===== config.mk =====
export PLATFORM = asap7
export DESIGN_NAME = sevenseg_mux_decoder
export DESIGN_NICKNAME = d
export VERILOG_FILES = /design/src/rtl/sevenseg_mux_decoder.sv
export SDC_FILE = /design/constraint.sdc
export NUM_CORES = 1
export LEC_CHECK = 0
export BUFFER_PORTS_ARGS = -buffer_cell BUFx2_ASAP7_75t_R
export CORE_MARGIN = 3
export CORE_UTILIZATION = 55
export CORNER = TC
export CTS_CLUSTER_DIAMETER = 40
export DETAILED_ROUTE_END_ITERATION = 10
export PLACE_DENSITY = 0.86
export SYNTH_ARGS = -nofsm -noshare
export SYNTH_HDL_FRONTEND = slang
export SYNTH_SLANG_ARGS = --single-unit
export TNS_END_PERCENT = 50

===== constraint.sdc =====
# times in ps, capacitances in fF
create_clock -name clk -period 340 [get_ports clk]
set_clock_uncertainty 5 [all_clocks]
set_input_delay 68 -clock clk [delete_from_list [all_inputs] [get_ports clk]]
set_output_delay 68 -clock clk [all_outputs]
set_load 3 [all_outputs]

===== src/rtl/sevenseg_mux_decoder.sv =====
`timescale 1ns/1ps
`default_nettype none
// ============================================================================
// sevenseg_mux_decoder : filters a multiplexed 7-seg bus, decodes, pairs digits
// Revision 1.0
// ============================================================================
module sevenseg_mux_decoder #(
   parameter int         SETTLE_CYC  = 1,
   parameter int         TIMEOUT_CYC = 1024,
   parameter logic [3:0] BLANK_CODE  = 4'hF,
   parameter logic [3:0] ERR_CODE    = 4'hE
) (
   input  logic       clk,
   input  logic       reset,
   input  logic [7:0] seg_in,
   output logic [3:0] tens_out,
   output logic [3:0] ones_out,
   output logic       value_valid,
   output logic       update_pulse,
   output logic       bad_pulse,
   output logic [7:0] bad_count
);

   localparam int c_SW = $clog2(SETTLE_CYC + 1);
   localparam int c_IW = $clog2(TIMEOUT_CYC);
   localparam logic [c_SW-1:0] c_SETTLE_MAX = c_SW'(SETTLE_CYC);
   localparam logic [c_SW-1:0] c_SETTLE_ACC = c_SW'(SETTLE_CYC - 1);
   localparam logic [c_IW-1:0] c_IDLE_MAX   = c_IW'(TIMEOUT_CYC - 1);

   typedef enum logic [1:0] {
      S_IDLE   = 2'd0,
      S_HAVE_T = 2'd1,
      S_HAVE_O = 2'd2,
      S_VALID  = 2'd3
   } state_t;

   logic [7:0]      r_seg_q;
   logic [c_SW-1:0] r_stab_cnt;
   logic [c_IW-1:0] r_idle_cnt;
   state_t          r_state;
   state_t          w_next;
   logic [3:0]      r_tens, r_ones, w_code;
   logic            r_valid, r_upd, r_bad, w_upd;
   logic [7:0]      r_bad_cnt;
   logic            w_accept, w_timeout, w_sel;

   assign w_sel     = seg_in[7];
   assign w_accept  = (seg_in == r_seg_q) && (r_stab_cnt == c_SETTLE_ACC);
   assign w_timeout = !w_accept && (r_idle_cnt == c_IDLE_MAX);

   always_ff @(posedge clk or posedge reset) begin
      if (reset) begin
         r_seg_q    <= 8'h00;
         r_stab_cnt <= '0;
         r_idle_cnt <= '0;
      end else begin
         r_seg_q <= seg_in;
         if (seg_in != r_seg_q)
            r_stab_cnt <= '0;
         else if (r_stab_cnt != c_SETTLE_MAX)
            r_stab_cnt <= r_stab_cnt + 1'b1;
         if (w_accept)
            r_idle_cnt <= '0;
         else if (r_idle_cnt != c_IDLE_MAX)
            r_idle_cnt <= r_idle_cnt + 1'b1;
      end
   end

   always_comb begin
      w_code = ERR_CODE;
      case (seg_in[6:0])
         7'h3F:   w_code = 4'd0;
         7'h06:   w_code = 4'd1;
         7'h5B:   w_code = 4'd2;
         7'h4F:   w_code = 4'd3;
         7'h66:   w_code = 4'd4;
         7'h6D:   w_code = 4'd5;
         7'h7D:   w_code = 4'd6;
         7'h07:   w_code = 4'd7;
         7'h7F:   w_code = 4'd8;
         7'h6F:   w_code = 4'd9;
         7'h00:   w_code = BLANK_CODE;
         default: w_code = ERR_CODE;
      endcase
   end

   // Accept outranks timeout when both land on the same edge.
   always_comb begin
      w_next = r_state;
      w_upd  = 1'b0;
      if (w_accept) begin
         case (r_state)
            S_IDLE:   w_next = w_sel ? S_HAVE_T : S_HAVE_O;
            S_HAVE_T: if (!w_sel) begin w_next = S_VALID; w_upd = 1'b1; end
            S_HAVE_O: if (w_sel)  begin w_next = S_VALID; w_upd = 1'b1; end
            S_VALID:  w_upd = w_sel ? (w_code != r_tens) : (w_code != r_ones);
            default:  w_next = S_IDLE;
         endcase
      end else if (w_timeout) begin
         w_next = S_IDLE;
      end
   end

   always_ff @(posedge clk or posedge reset) begin
      if (reset) begin
         r_state   <= S_IDLE;
         r_tens    <= BLANK_CODE;
         r_ones    <= BLANK_CODE;
         r_valid   <= 1'b0;
         r_upd     <= 1'b0;
         r_bad     <= 1'b0;
         r_bad_cnt <= 8'h00;
      end else begin
         r_state <= w_next;
         r_valid <= (w_next == S_VALID);
         r_upd   <= w_upd;
         r_bad   <= w_accept && (w_code == ERR_CODE);
         if (w_accept) begin
            if (w_sel) r_tens <= w_code;
            else       r_ones <= w_code;
            if ((w_code == ERR_CODE) && (r_bad_cnt != 8'hFF))
               r_bad_cnt <= r_bad_cnt + 1'b1;
         end
      end
   end

   assign tens_out     = r_tens;
   assign ones_out     = r_ones;
   assign value_valid  = r_valid;
   assign update_pulse = r_upd;
   assign bad_pulse    = r_bad;
   assign bad_count    = r_bad_cnt;

endmodule
`default_nettype wire

### Word level (Yosys, flattened, before mapping)

Cells that the tools add are included.

| storage, ports and cells | value |
|---|---|
| logic and storage cells | 64 |
| RAM bits | 0 |
| bits in read-only memories | 0 |
| latch bits | 0 |
| memories | 0 |
| output and inout port bits | 19 |
| input bits | 10 |
| bits in registers | 40 |

| cells by class | value |
|---|---|
| bitwise operators | 2 |
| order comparisons | 0 |
| multiplexer cells | 16 |
| eq/ne operators | 22 |
| $mul | 0 |
| add/subtract/negate cells | 3 |
| reductions and logical operators | 11 |
| shift operators | 0 |
| divide/modulo/power cells | 0 |

Operator list:

| cell | count |
|---|---|
| 7-bit equality test (second input constant) | 7 |
| 4-bit case mux with 11 select lines | 1 |
| 10-bit 2-to-1 mux | 2 |
| 7-bit by 3-bit equality test with 1-bit output (second input constant) | 2 |
| 10-bit by 1-bit adder with 10-bit output (second input constant) | 1 |
| 10-bit equality test (second input constant) | 1 |
| 2-bit 2-to-1 mux | 5 |
| 10-bit inequality test (second input constant) | 1 |
| 8-bit by 1-bit adder with 8-bit output (second input constant) | 1 |
| 8-bit equality test | 1 |
| 4-bit inequality test | 2 |
| 8-bit inequality test | 1 |
| 8-bit inequality test (second input constant) | 1 |
| 7-bit by 6-bit equality test with 1-bit output (second input constant) | 1 |
| 7-bit logical NOT | 1 |
| 2-bit equality test (second input constant) | 3 |
| 1-bit 2-to-1 mux | 6 |
| 2-bit case mux with 3 select lines | 1 |
| 2-bit AND reduction | 3 |
| 4-bit equality test (second input constant) | 1 |
| 1-bit logical AND | 4 |
| 1-bit case mux with 3 select lines | 1 |
| 2-bit by 1-bit equality test with 1-bit output (second input constant) | 1 |
| 2-bit logical NOT | 1 |
| other kinds (4) | 5 |

### Longest topological paths before layout

Gate-level depths: netlist of run 1.

| depth | value |
|---|---|
| word-level depth | 7 |
| mapped depth | 8 |
| gate-level depth less buffers | 6 |

### Worst setup path after synthesis of run 1

No wires, ideal clock.

| path | value |
|---|---|
| kind | input-to-reg |
| start | input port seg_in[2] |
| end | register r_bad_cnt[4], in the netlist bad_count[4] |
| arrival | 296.7 ps |
| slack | 9.6 ps |
| data required time | 306.4 ps |
| cell stages on the path | 8 |
| buffers on the path | 2 |
| setup time | 28.6 ps |
| path through | BUFx4f > XOR2x1 > AND4x1 > AND3x1 > BUFx6f > AND4x2 > AND4x1 > XNOR2x1 |

| between the ends | value |
|---|---|
| word-level cells in the longest chain between the ends | 5 |
| elaborated cells between the ends (all ways) | 17 |
| those cells by class | eq/ne: 12; mux: 1; reduce/logical: 4 |

RTL lines:

| element | RTL line | source |
|---|---|---|
| start, declared | 15 | `input logic [7:0] seg_in,` |
| 7-bit equality test (tied with other cells) | 71 | `case (seg_in[6:0])` |
| 4-bit case mux with 11 select lines | 71 |  |
| 4-bit equality test | 121 | `if ((w_code == ERR_CODE) && (r_bad_cnt != 8'hFF))` |
| 1-bit logical AND | 121 |  |
| 2-bit AND reduction (no line) * | -- |  |
| end signal, assigned | 122 | `r_bad_cnt <= r_bad_cnt + 1'b1;` |
| end, declared | 44 | `logic [7:0] r_bad_cnt;` |

Every way passes the cells marked *; elsewhere a longest branch is shown, timed or not.
A chain may end at the register's enable or synchronous reset.

### Final worst setup path of run 1

| path | value |
|---|---|
| start | register r_idle_cnt[1] |
| end | register r_idle_cnt[3] |

| between the ends | value |
|---|---|
| word-level cells in the longest chain between the ends | 3 |
| elaborated cells between the ends (all ways) | 5 |
| those cells by class | add/sub: 1; eq/ne: 1; mux: 2; reduce/logical: 1 |

RTL lines:

| element | RTL line | source |
|---|---|---|
| start, declared | 39 | `logic [c_IW-1:0] r_idle_cnt;` |
| start signal, assigned | 65 | `r_idle_cnt <= r_idle_cnt + 1'b1;` |
| 10-bit by 1-bit adder with 10-bit output | 65 |  |
| 10-bit 2-to-1 mux | 64 | `else if (r_idle_cnt != c_IDLE_MAX)` |
| 10-bit 2-to-1 mux | 62 | `if (w_accept)` |

Several ways; a longest one is shown, not always the timed one. The select of a mux whose other input is x is not followed.

==> impl_metrics.csv, run 1 <==
group,metric,value,unit
worst_setup_path,path_cells,"OR5x1, OR5x1, NOR3x1, OR3x1, AND3x1",
worst_setup_path,path_delay_family,"simple AND/OR/NAND/NOR gates",
yosys,synth_area_per_cell,0.149,um2
clocking,clock_path_buffers,2,
worst_setup_path,rr_startpoint,"r_idle_cnt[1]",
worst_setup_path,critPathSlowestCell,"DFFASRHQNx1",
cells_and_area,diodes,0,
power,p_leak,32.6,nW
clocking,clkLatencyLatePin,53,ps
cells_and_area,fin_nets,326,
clocking,ctsHoldBuffers,0,
min_path,hold_path_depth,1,
power,power,0.341,mW
worst_setup_path,critPathRequiredTime,371,ps
floorplanning,rows,28,
place,place.port_buffers,28,
cells_and_area,final_core_util,69.6,%
timing,finalCritPeriodShare,95.1,%
worst_setup_path,start_kind,"register",
global_routing,grt_pass1_wl,1030,um
yosys,synth-simple-area-share,23.9,%
drt,vias,2346,
worst_setup_path,r2r_end,"r_idle_cnt[3]",
timing,final-hold-violation-count,0,
drt,wl_per_cell,1.68,um
timing,setup_violations,0,
worst_setup_path,rrSetupSlack,17,ps
floorplanning,die_w,14.0,um
yosys,netlist_area,34.8,um2
floorplanning,die_h,14.0,um
clocking,htree_num_levels,2,
clocking,cts_root_buffer,"BUFx2",
global_routing,grt-ovfl-total,0,
global_routing,track_usage,4.00,%
yosys,synth_fa_ha_area_share,0,%
min_path,hp-start,"seg_in[4]",
timing,tns,0,ps
clocking,cts_resized,0,
yosys,synth_compound_area_share,13.6,%
clocking,cts_tree,"built",
yosys,synthCells,234,
power,ir_drop,2.40,mV
timing,fin_hold_ws,14.3,ps
worst_setup_path,cp_max_fo,5,
min_path,min_path_type,"input pin to register",
yosys,ys_seq_area_share,43.6,%
drt,drt-pass1-iter-count,4,
place,placedCellCount,365,
power,power.density,8220,nW/um2
yosys,synth_xor_area_share,10.7,%
worst_setup_path,crit_top_cell,"OR5x1",
worst_setup_path,endpoint_kind,"register",
yosys,synth_comb_area_leader,"simple AND/OR/NAND/NOR gates",
worst_setup_path,rr_worst_depth,5,
global_routing,grt_pass1_vias,2175,
floorplanning,core,59.6,um2
drt,wl,628,um
worst_setup_path,slowest_delay,76,ps
yosys,ys_ff_latch,40,
timing,period_needed,323,ps
clocking,cts_setup_buffers,0,
place,gp_congestion,0.536,
clocking,numClockSinks,40,
clocking,cts_made_buffers,5,
timing,drv_slew,0,
yosys,synth_warnings,1,
drt,drt_iter0_drc,86,
floorplanning,io_pins,29,
yosys,ys.flop_type,"DFFASRHQNx1",
outcome,status,"finished, final reports clean",
clocking,clk_pin_slew,33,ps
worst_setup_path,critical_path_arrival,354,ps
timing,fmax,3090,MHz
worst_setup_path,critical_path_class,"register to register",
worst_setup_path,critPathBufInv,0,
timing,worst_slew_margin_rel,76.7,%
min_path,hold_end,"r_seg_q[4]",
drt,viasPerCell,6.29,
cells_and_area,layout.cells.non_filler,373,
cells_and_area,synthToLayoutAreaGrowth,19.2,%
drt,drc,0,
floorplanning,die-area,195,um2
place,hpwl,505,um
drt,drtAntennaViolNets,0,
cells_and_area,drive_gt1_share,31.9,%
flow_run,maxCapViolCount,0,
timing,grt_setup_unrepaired,"false",
timing,worst_pin_slew,74.6,ps
global_routing,grt_max_degree,41,
yosys,yosysUniqueCellTypes,36,
yosys,synthArstFlopShare,100,%
floorplanning,initial_core_util,58.3,%
-- cell type report --
class	count	area, um2
Fill cell	292	18.1
Multi-Input combinational cell	146	16.8
Sequential cell	40	15.2
Timing Repair Buffer	49	3.99
Tie cell	40	1.75
Tap cell	56	1.63
Inverter	34	1.49
Clock buffer	8	0.685
-- cell families after synthesis --
kind of cell,count (synthesis)
AO/OA/AOI/OAI,42
buffers and inverters,47
XOR/XNOR,22
other,1
flip-flops,40
AND/OR/NAND/NOR,82
-- report_power, final --
| part | internal, mW | total, mW | switching (mW) |
|---|---|---|---|
| Clock | 0.0305 | 0.0726 | 0.0421 |
| Sequential | 0.145 | 0.168 | 0.0239 |
| Combinational | 0.0540 | 0.0999 | 0.0459 |
| Total | 0.229 | 0.341 | 0.112 |
-- layout by cell type, fill, tap and decap left out, types with 5 or more instances in the layout --
master,instances
DFFASRHQNx1,40
TIEHIx1,40
BUFx2,35
INVx1,34
BUFx3,19
AO21x1,15
NAND2x1,14
AND2x2,12
AND3x1,9
OA21x2,9
OR3x1,7
XOR2x1,7
OR5x1,6
OR4x1,6
XNOR2x2,6
AND4x1,6
AOI21x1,6
XNOR2x1,6
NOR2x1,6
OR2x2,5
-- worst max path at each step --
stage                   from            end  slack, ps  cells after the start
3_3_place_gp       seg_in[1]   bad_count[4]         -4                      7
2_1_floorplan      seg_in[2]   bad_count[4]         10                      8
5_1_grt        r_idle_cnt[1]  r_idle_cnt[3]          5                      5
4_1_cts        r_idle_cnt[1]  r_idle_cnt[3]         17                      5
3_5_place_dp       seg_in[1]  r_idle_cnt[4]         -7                      8
6_report       r_idle_cnt[1]  r_idle_cnt[3]         17                      5
-- worst register-to-register path: stages, from the launching register on --
cell and delay [ps]:
DFFASRHQNx1 76, OR5x1 55, OR5x1 72, NOR3x1 40
OR3x1 31, AND3x1 27
-- through the flow --
| stage | setup WS, ps | cell area (um2) |
|---|---|---|
| after floorplan | 9.63 | 36.5 |
| final | 16.6 | 41.5 |
| after detailed placement | -6.99 | 40.8 |
| after global routing | 4.64 | 41.5 |
| after global placement | -4.25 | 40.8 |
| after CTS | 17.4 | 41.5 |
-- layer usage --
layer	vias up	wire length, um	track usage, %
M7	-	0	0
M6	0	0	0
M4	22	76	2.06
M5	0	12	0.924
M1	880	-	-
M2	1293	216	8.12
M3	151	323	8.25
-- synth_stat cells (7+ instances only) --
library cell | instances | area (um2)
DFFASRHQNx1 | 40 | 15.2
INVx1 | 34 | 1.49
AO21x1 | 15 | 1.31
NAND2x1 | 14 | 1.22
AND2x2 | 12 | 1.05
AND3x1 | 9 | 0.787
OA21x2 | 9 | 0.919
OR3x1 | 7 | 0.612
XOR2x1 | 7 | 1.22
-- sequential cells by signal, indices dropped and copies added (netlist names), 2 cells and up --
register	flops
bad_count	8
ones_out	4
r_idle_cnt	10
r_seg_q	8
r_state	2
tens_out	4
Power figures use the tool's default switching activity.
==> run 2, diff against run 1 <==
Settings changed: CORE_UTILIZATION 55 to 54, PLACE_DENSITY 0.86 to 0.85.
==> run 2 against run 1 <==
  * Design area increased by 3.1%
  * Global-route usage up 0.13 points
  * Clock power grew 7.3%
  * Flip-flop and latch count stayed put
  * Power grew 2.5%
  * Non-clock buffer count is 11 higher
  * Core utilization is 1.2 points higher
  * Setup slack about the same
  * Critical endpoint unchanged
==> impl_metrics.csv, run 2 (synthesized netlist as in run 1, its figures left out) <==
group,metric,value,unit
outcome,status,"finished, final reports clean",
drt,wl,641,um
power,power.density,8170,nW/um2
cells_and_area,n_fill_cell,320,
clocking,cts_setup_buffers,0,
drt,vias,2380,
cells_and_area,drive_gt1_share,34.1,%
power,power.share.switching,33.9,%
place,gp_congestion,0.559,
timing,fin_hold_ws,9.84,ps
min_path,min_path_type,"input pin to register",
worst_setup_path,critPathRequiredTime,371,ps
global_routing,grt_pass1_vias,2197,
power,power_frac_seq,48.2,%
power,p_int,0.231,mW
drt,drtAntennaViolNets,0,
clocking,cts_resized,0,
clocking,ctsHoldBuffers,0,
worst_setup_path,rr_startpoint,"r_idle_cnt[1]",
power,ir_drop,2.20,mV
timing,grt_setup_unrepaired,"false",
floorplanning,rows,28,
floorplanning,core,60.4,um2
place,dp_slack,-5.82,ps
drt,drt_iter0_drc,44,
worst_setup_path,start_kind,"register",
timing,worst_pin_slew,172,ps
global_routing,grt-ovfl-total,0,
drt,wl_per_cell,1.67,um
drt,viasPerCell,6.20,
floorplanning,die-area,197,um2
global_routing,grt_max_degree,19,
worst_setup_path,rr_worst_depth,5,
power,power.switching,0.118,mW
worst_setup_path,critical_path_arrival,354,ps
worst_setup_path,startpoint,"r_idle_cnt[1]",
place,hpwl,527,um
worst_setup_path,r2r_end,"r_idle_cnt[3]",
clocking,cts_root_buffer,"BUFx2",
clocking,cts_made_buffers,5,
flow_run,maxCapViolCount,0,
place,place.port_buffers,28,
worst_setup_path,crit_path_end,"r_idle_cnt[3]",
worst_setup_path,cp_max_fo,5,
clocking,htree_num_levels,2,
global_routing,grt_pass1_wl,1070,um
cells_and_area,diodes,0,
drt,drc,0,
timing,setup_violations,0,
timing,fmax,3090,MHz
drt,drt-pass1-iter-count,2,
timing,setup_ws,16.7,ps
cells_and_area,final_cell_mix,"40 x DFFASRHQNx1, 40 x TIEHIx1, 34 x INVx1",
cells_and_area,synthToLayoutAreaGrowth,23.0,%
worst_setup_path,endpoint_kind,"register",
power,p_clk_share,22.3,%
clocking,clock_path_buffers,2,
timing,final-hold-violation-count,0,
floorplanning,io_pins,29,
cells_and_area,final_core_util,70.8,%
timing,worst_slew_margin_rel,46.1,%
clocking,numClockSinks,40,
clocking,clk_pin_slew,40,ps
clocking,cts_tree,"built",
floorplanning,initial_core_util,57.6,%
timing,finalCritPeriodShare,95.1,%
floorplanning,die_h,14.0,um
power,p_leak,34.6,nW
cells_and_area,largest_reg_flops,10,
power,combPwrFrac,29.5,%
cells_and_area,largest-register,"r_idle_cnt",
timing,drv_slew,0,
cells_and_area,fin_nets,337,
timing,period_needed,323,ps
floorplanning,die_w,14.0,um
global_routing,track_usage,4.13,%
worst_setup_path,rrSetupSlack,17,ps
worst_setup_path,critical_path_class,"register to register",
clocking,clkLatencyLatePin,56,ps
==> run 2: critical path, stage by stage (launching register included) <==
cell and delay, ps:
DFFASRHQNx1 79, OR5x1 55, OR5x1 72, NOR3x1 34
OR3x1 29, AND3x1 28
==> run 2: layout make-up <==
type / instances / area (um2) / share of cell area (%)
inverters: 34 / 1.49 / 3.48
clock buffers: 6 / 0.569 / 1.33
multi-input cells: 146 / 16.8 / 39.2
repair buffers: 60 / 5.25 / 12.3
flip-flops and latches: 40 / 15.2 / 35.5
clock inverters: 2 / 0.160 / 0.375
tie cells: 40 / 1.75 / 4.09
well taps: 56 / 1.63 / 3.82
==> run 2: through the flow <==
stage / power, mW / std cells / instance area (um2) / TNS (ps)
2_1_floorplan: 0.256 / 273 / 36.5 / 0
3_3_place_gp: 0.274 / 376 / 42.0 / -3.99
3_5_place_dp: 0.276 / 376 / 42.0 / -14.4
4_1_cts: 0.351 / 384 / 42.8 / 0
5_1_grt: 0.362 / 384 / 42.8 / 0
6_report: 0.349 / 384 / 42.8 / 0
==> run 2: power groups by stage <==
stage	sequential (mW)	combinational, mW	clock, mW
after floorplan	0.166	0.0899	0
after global placement	0.172	0.102	0
after detailed placement	0.173	0.103	0
after CTS	0.168	0.103	0.0789
after global routing	0.170	0.109	0.0828
final	0.168	0.103	0.0779
==> run 2: worst min-delay path by stage <==
stage,startpoint,endpoint,slack (ps),cells past startpoint
2_1_floorplan,r_idle_cnt[4],r_idle_cnt[4],50,1
6_report,seg_in[0],r_seg_q[0],10,1
3_3_place_gp,r_idle_cnt[4],r_idle_cnt[4],54,1
3_5_place_dp,r_idle_cnt[4],r_idle_cnt[4],53,1
5_1_grt,seg_in[0],r_seg_q[0],6,1
4_1_cts,seg_in[0],r_seg_q[0],8,1
==> run 2: layer usage <==
metal	global-route usage (%)	vias up	wire, um
M7	0	-	0
M6	0	0	0
M4	1.95	24	76
M2	8.69	1313	225
M5	0.981	0	14
M1	-	902	-
M3	8.36	141	325
==> run 3, diff against run 2 <==
Settings changed: CORE_MARGIN 3 to 1.
==> run 3 against run 2 <==
  * Largest power group unchanged
  * Setup slack worse by 3.8 ps
  * Critical endpoint is now r_idle_cnt[1]
  * Global-route usage is 3.3 points higher
  * Design area is 1.3% lower
  * Fmax shrank 1.2%
  * Worst hold slack gained 2.9 ps
  * Flip-flop and latch count is the same
  * Clock-buffer cell count grew 1
  * Core utilization fell by 3.3 points
  * Die area decreased by 49%
==> impl_metrics.csv, run 3 (synthesized netlist as in run 1, its figures left out) <==
group,metric,value,unit
outcome,status,"finished, final reports clean",
power,power,0.346,mW
timing,finalCritPeriodShare,96.2,%
clocking,clkLatencyLatePin,55,ps
worst_setup_path,endpoint_kind,"register",
flow_run,maxCapViolCount,0,
cells_and_area,stdcell_area,42.2,um2
floorplanning,die_h,10.0,um
drt,drt-pass1-iter-count,3,
drt,drtAntennaViolNets,0,
global_routing,grt_pass1_wl,962,um
cells_and_area,diodes,0,
timing,worst_pin_slew,157,ps
timing,final-hold-violation-count,0,
cells_and_area,multi_input_area,16.8,um2
worst_setup_path,critical_path_class,"register to register",
drt,drc,0,
clocking,cts_root_buffer,"BUFx2",
global_routing,grt-ovfl-total,0,
clocking,htree_num_levels,2,
cells_and_area,largest-register,"r_idle_cnt",
timing,worst_slew_margin_rel,50.9,%
power,power.switching,0.116,mW
power,power.density,8210,nW/um2
cells_and_area,drive_gt1_share,33.5,%
clocking,cts_resized,0,
clocking,ctsHoldBuffers,0,
worst_setup_path,critPathRequiredTime,372,ps
timing,fmax,3060,MHz
worst_setup_path,slowest_delay,78,ps
place,placed_area,41.5,um2
cells_and_area,final_cell_mix,"40 x DFFASRHQNx1, 40 x TIEHIx1, 34 x INVx1, 34 x BUFx2, 28 x BUFx3",
cells_and_area,regArea,15.2,um2
global_routing,track_usage,7.40,%
floorplanning,io_pins,29,
floorplanning,initial_core_util,55.6,%
drt,wl_per_cell,1.50,um
floorplanning,rows,29,
timing,fin_hold_ws,12.7,ps
worst_setup_path,critPathBufInv,0,
worst_setup_path,critPathSlowestCell,"DFFASRHQNx1",
worst_setup_path,critical_path_arrival,359,ps
global_routing,grt_pass1_vias,2159,
worst_setup_path,cp_max_fo,5,
clocking,clock_path_buffers,2,
worst_setup_path,path_delay_family,"simple AND/OR/NAND/NOR gates",
drt,vias,2379,
place,dp_slack,-5.68,ps
min_path,min_path_type,"input pin to register",
cells_and_area,n_fill_cell,317,
clocking,cts_made_buffers,5,
place,place.port_buffers,28,
floorplanning,die_w,10.0,um
floorplanning,die-area,100,um2
timing,period_needed,327,ps
timing,drv_slew,0,
power,p_clk_share,22.2,%
drt,drt_iter0_drc,30,
power,power_frac_seq,48.8,%
drt,wl,573,um
power,p_leak,33.7,nW
global_routing,grt_max_degree,24,
place,gp_congestion,0.544,
timing,grt_setup_unrepaired,"false",
clocking,numClockSinks,40,
timing,setup_ws,12.9,ps
power,ir_drop,1.85,mV
clocking,clk_pin_slew,39,ps
cells_and_area,fin_nets,334,
power,combPwrFrac,29.0,%
power,p_int,0.231,mW
worst_setup_path,path_cells,"OR5x1, OR5x1, NOR2x1, NOR2x1, XNOR2x2, AND2x2",
floorplanning,core,62.6,um2
cells_and_area,largest_reg_flops,10,
cells_and_area,synthToLayoutAreaGrowth,21.3,%
drt,viasPerCell,6.21,
timing,tns,0,ps
power,power.share.switching,33.4,%
worst_setup_path,start_kind,"register",
clocking,cts_tree,"built",
timing,setup_violations,0,
clocking,cts_setup_buffers,0,
place,hpwl,465,um
## run 3: changes by cell type in the layout (fill, tap and decap cells not counted)
cell,previous run,this run
BUFx3,25,28
BUFx6f,7,1
INVx4,1,0
BUFx2,33,34
## run 3: worst register-to-register path, stage delays in order, from the launching register on
cell	delay, ps
DFFASRHQNx1	78
OR5x1	59
OR5x1	72
NOR2x1	24
NOR2x1	20
XNOR2x2	33
AND2x2	19
## run 3: power by group through the flow
| stage | logic [mW] | clock network, mW | registers, mW |
|---|---|---|---|
| floorplan | 0.0899 | 0 | 0.166 |
| global placement | 0.0993 | 0 | 0.172 |
| detailed placement | 0.100 | 0 | 0.173 |
| CTS | 0.101 | 0.0772 | 0.169 |
| global route | 0.106 | 0.0801 | 0.171 |
| finish | 0.101 | 0.0768 | 0.169 |
## run 3: layout make-up
class	count	share of cell area [%]
multi-input cells	146	39.7
tie cells	40	4.15
flip-flops and latches	40	35.9
clock buffers	7	1.52
repair buffers	57	11.0
well taps	58	4.01
clock inverters	1	0.173
inverters	34	3.52
## run 3: routing by layer
layer | routed length, um | GRT usage, % | share of wire [%] | vias up
M1 | - | - | - | 897
M2 | 203 | 16.3 | 35 | 1314
M3 | 292 | 15.0 | 51 | 148
M4 | 55 | 2.33 | 9.6 | 20
M5 | 21 | 2.64 | 3.7 | 0
M6 | 0 | 0 | 0 | 0
M7 | 0 | 0 | 0 | -
## run 3: final timing paths
kind	to	from	cells after the start	slack, ps
worst max-delay path	r_idle_cnt[1]	r_idle_cnt[3]	6	13
min in group asynchronous	r_idle_cnt[9]	reset	2	37
worst min register to register	r_idle_cnt[4]	r_idle_cnt[4]	1	53
worst max register to register	r_idle_cnt[1]	r_idle_cnt[3]	6	13
worst min-delay path	r_seg_q[6]	seg_in[6]	1	13
max in group asynchronous	r_idle_cnt[2]	reset	3	183
## run 3: per-stage QoR
stage,cells,util (%)
2_1_floorplan,273,-
3_3_place_gp,375,66.3
3_5_place_dp,375,66.3
4_1_cts,383,67.4
5_1_grt,383,67.4
6_report,383,67.4
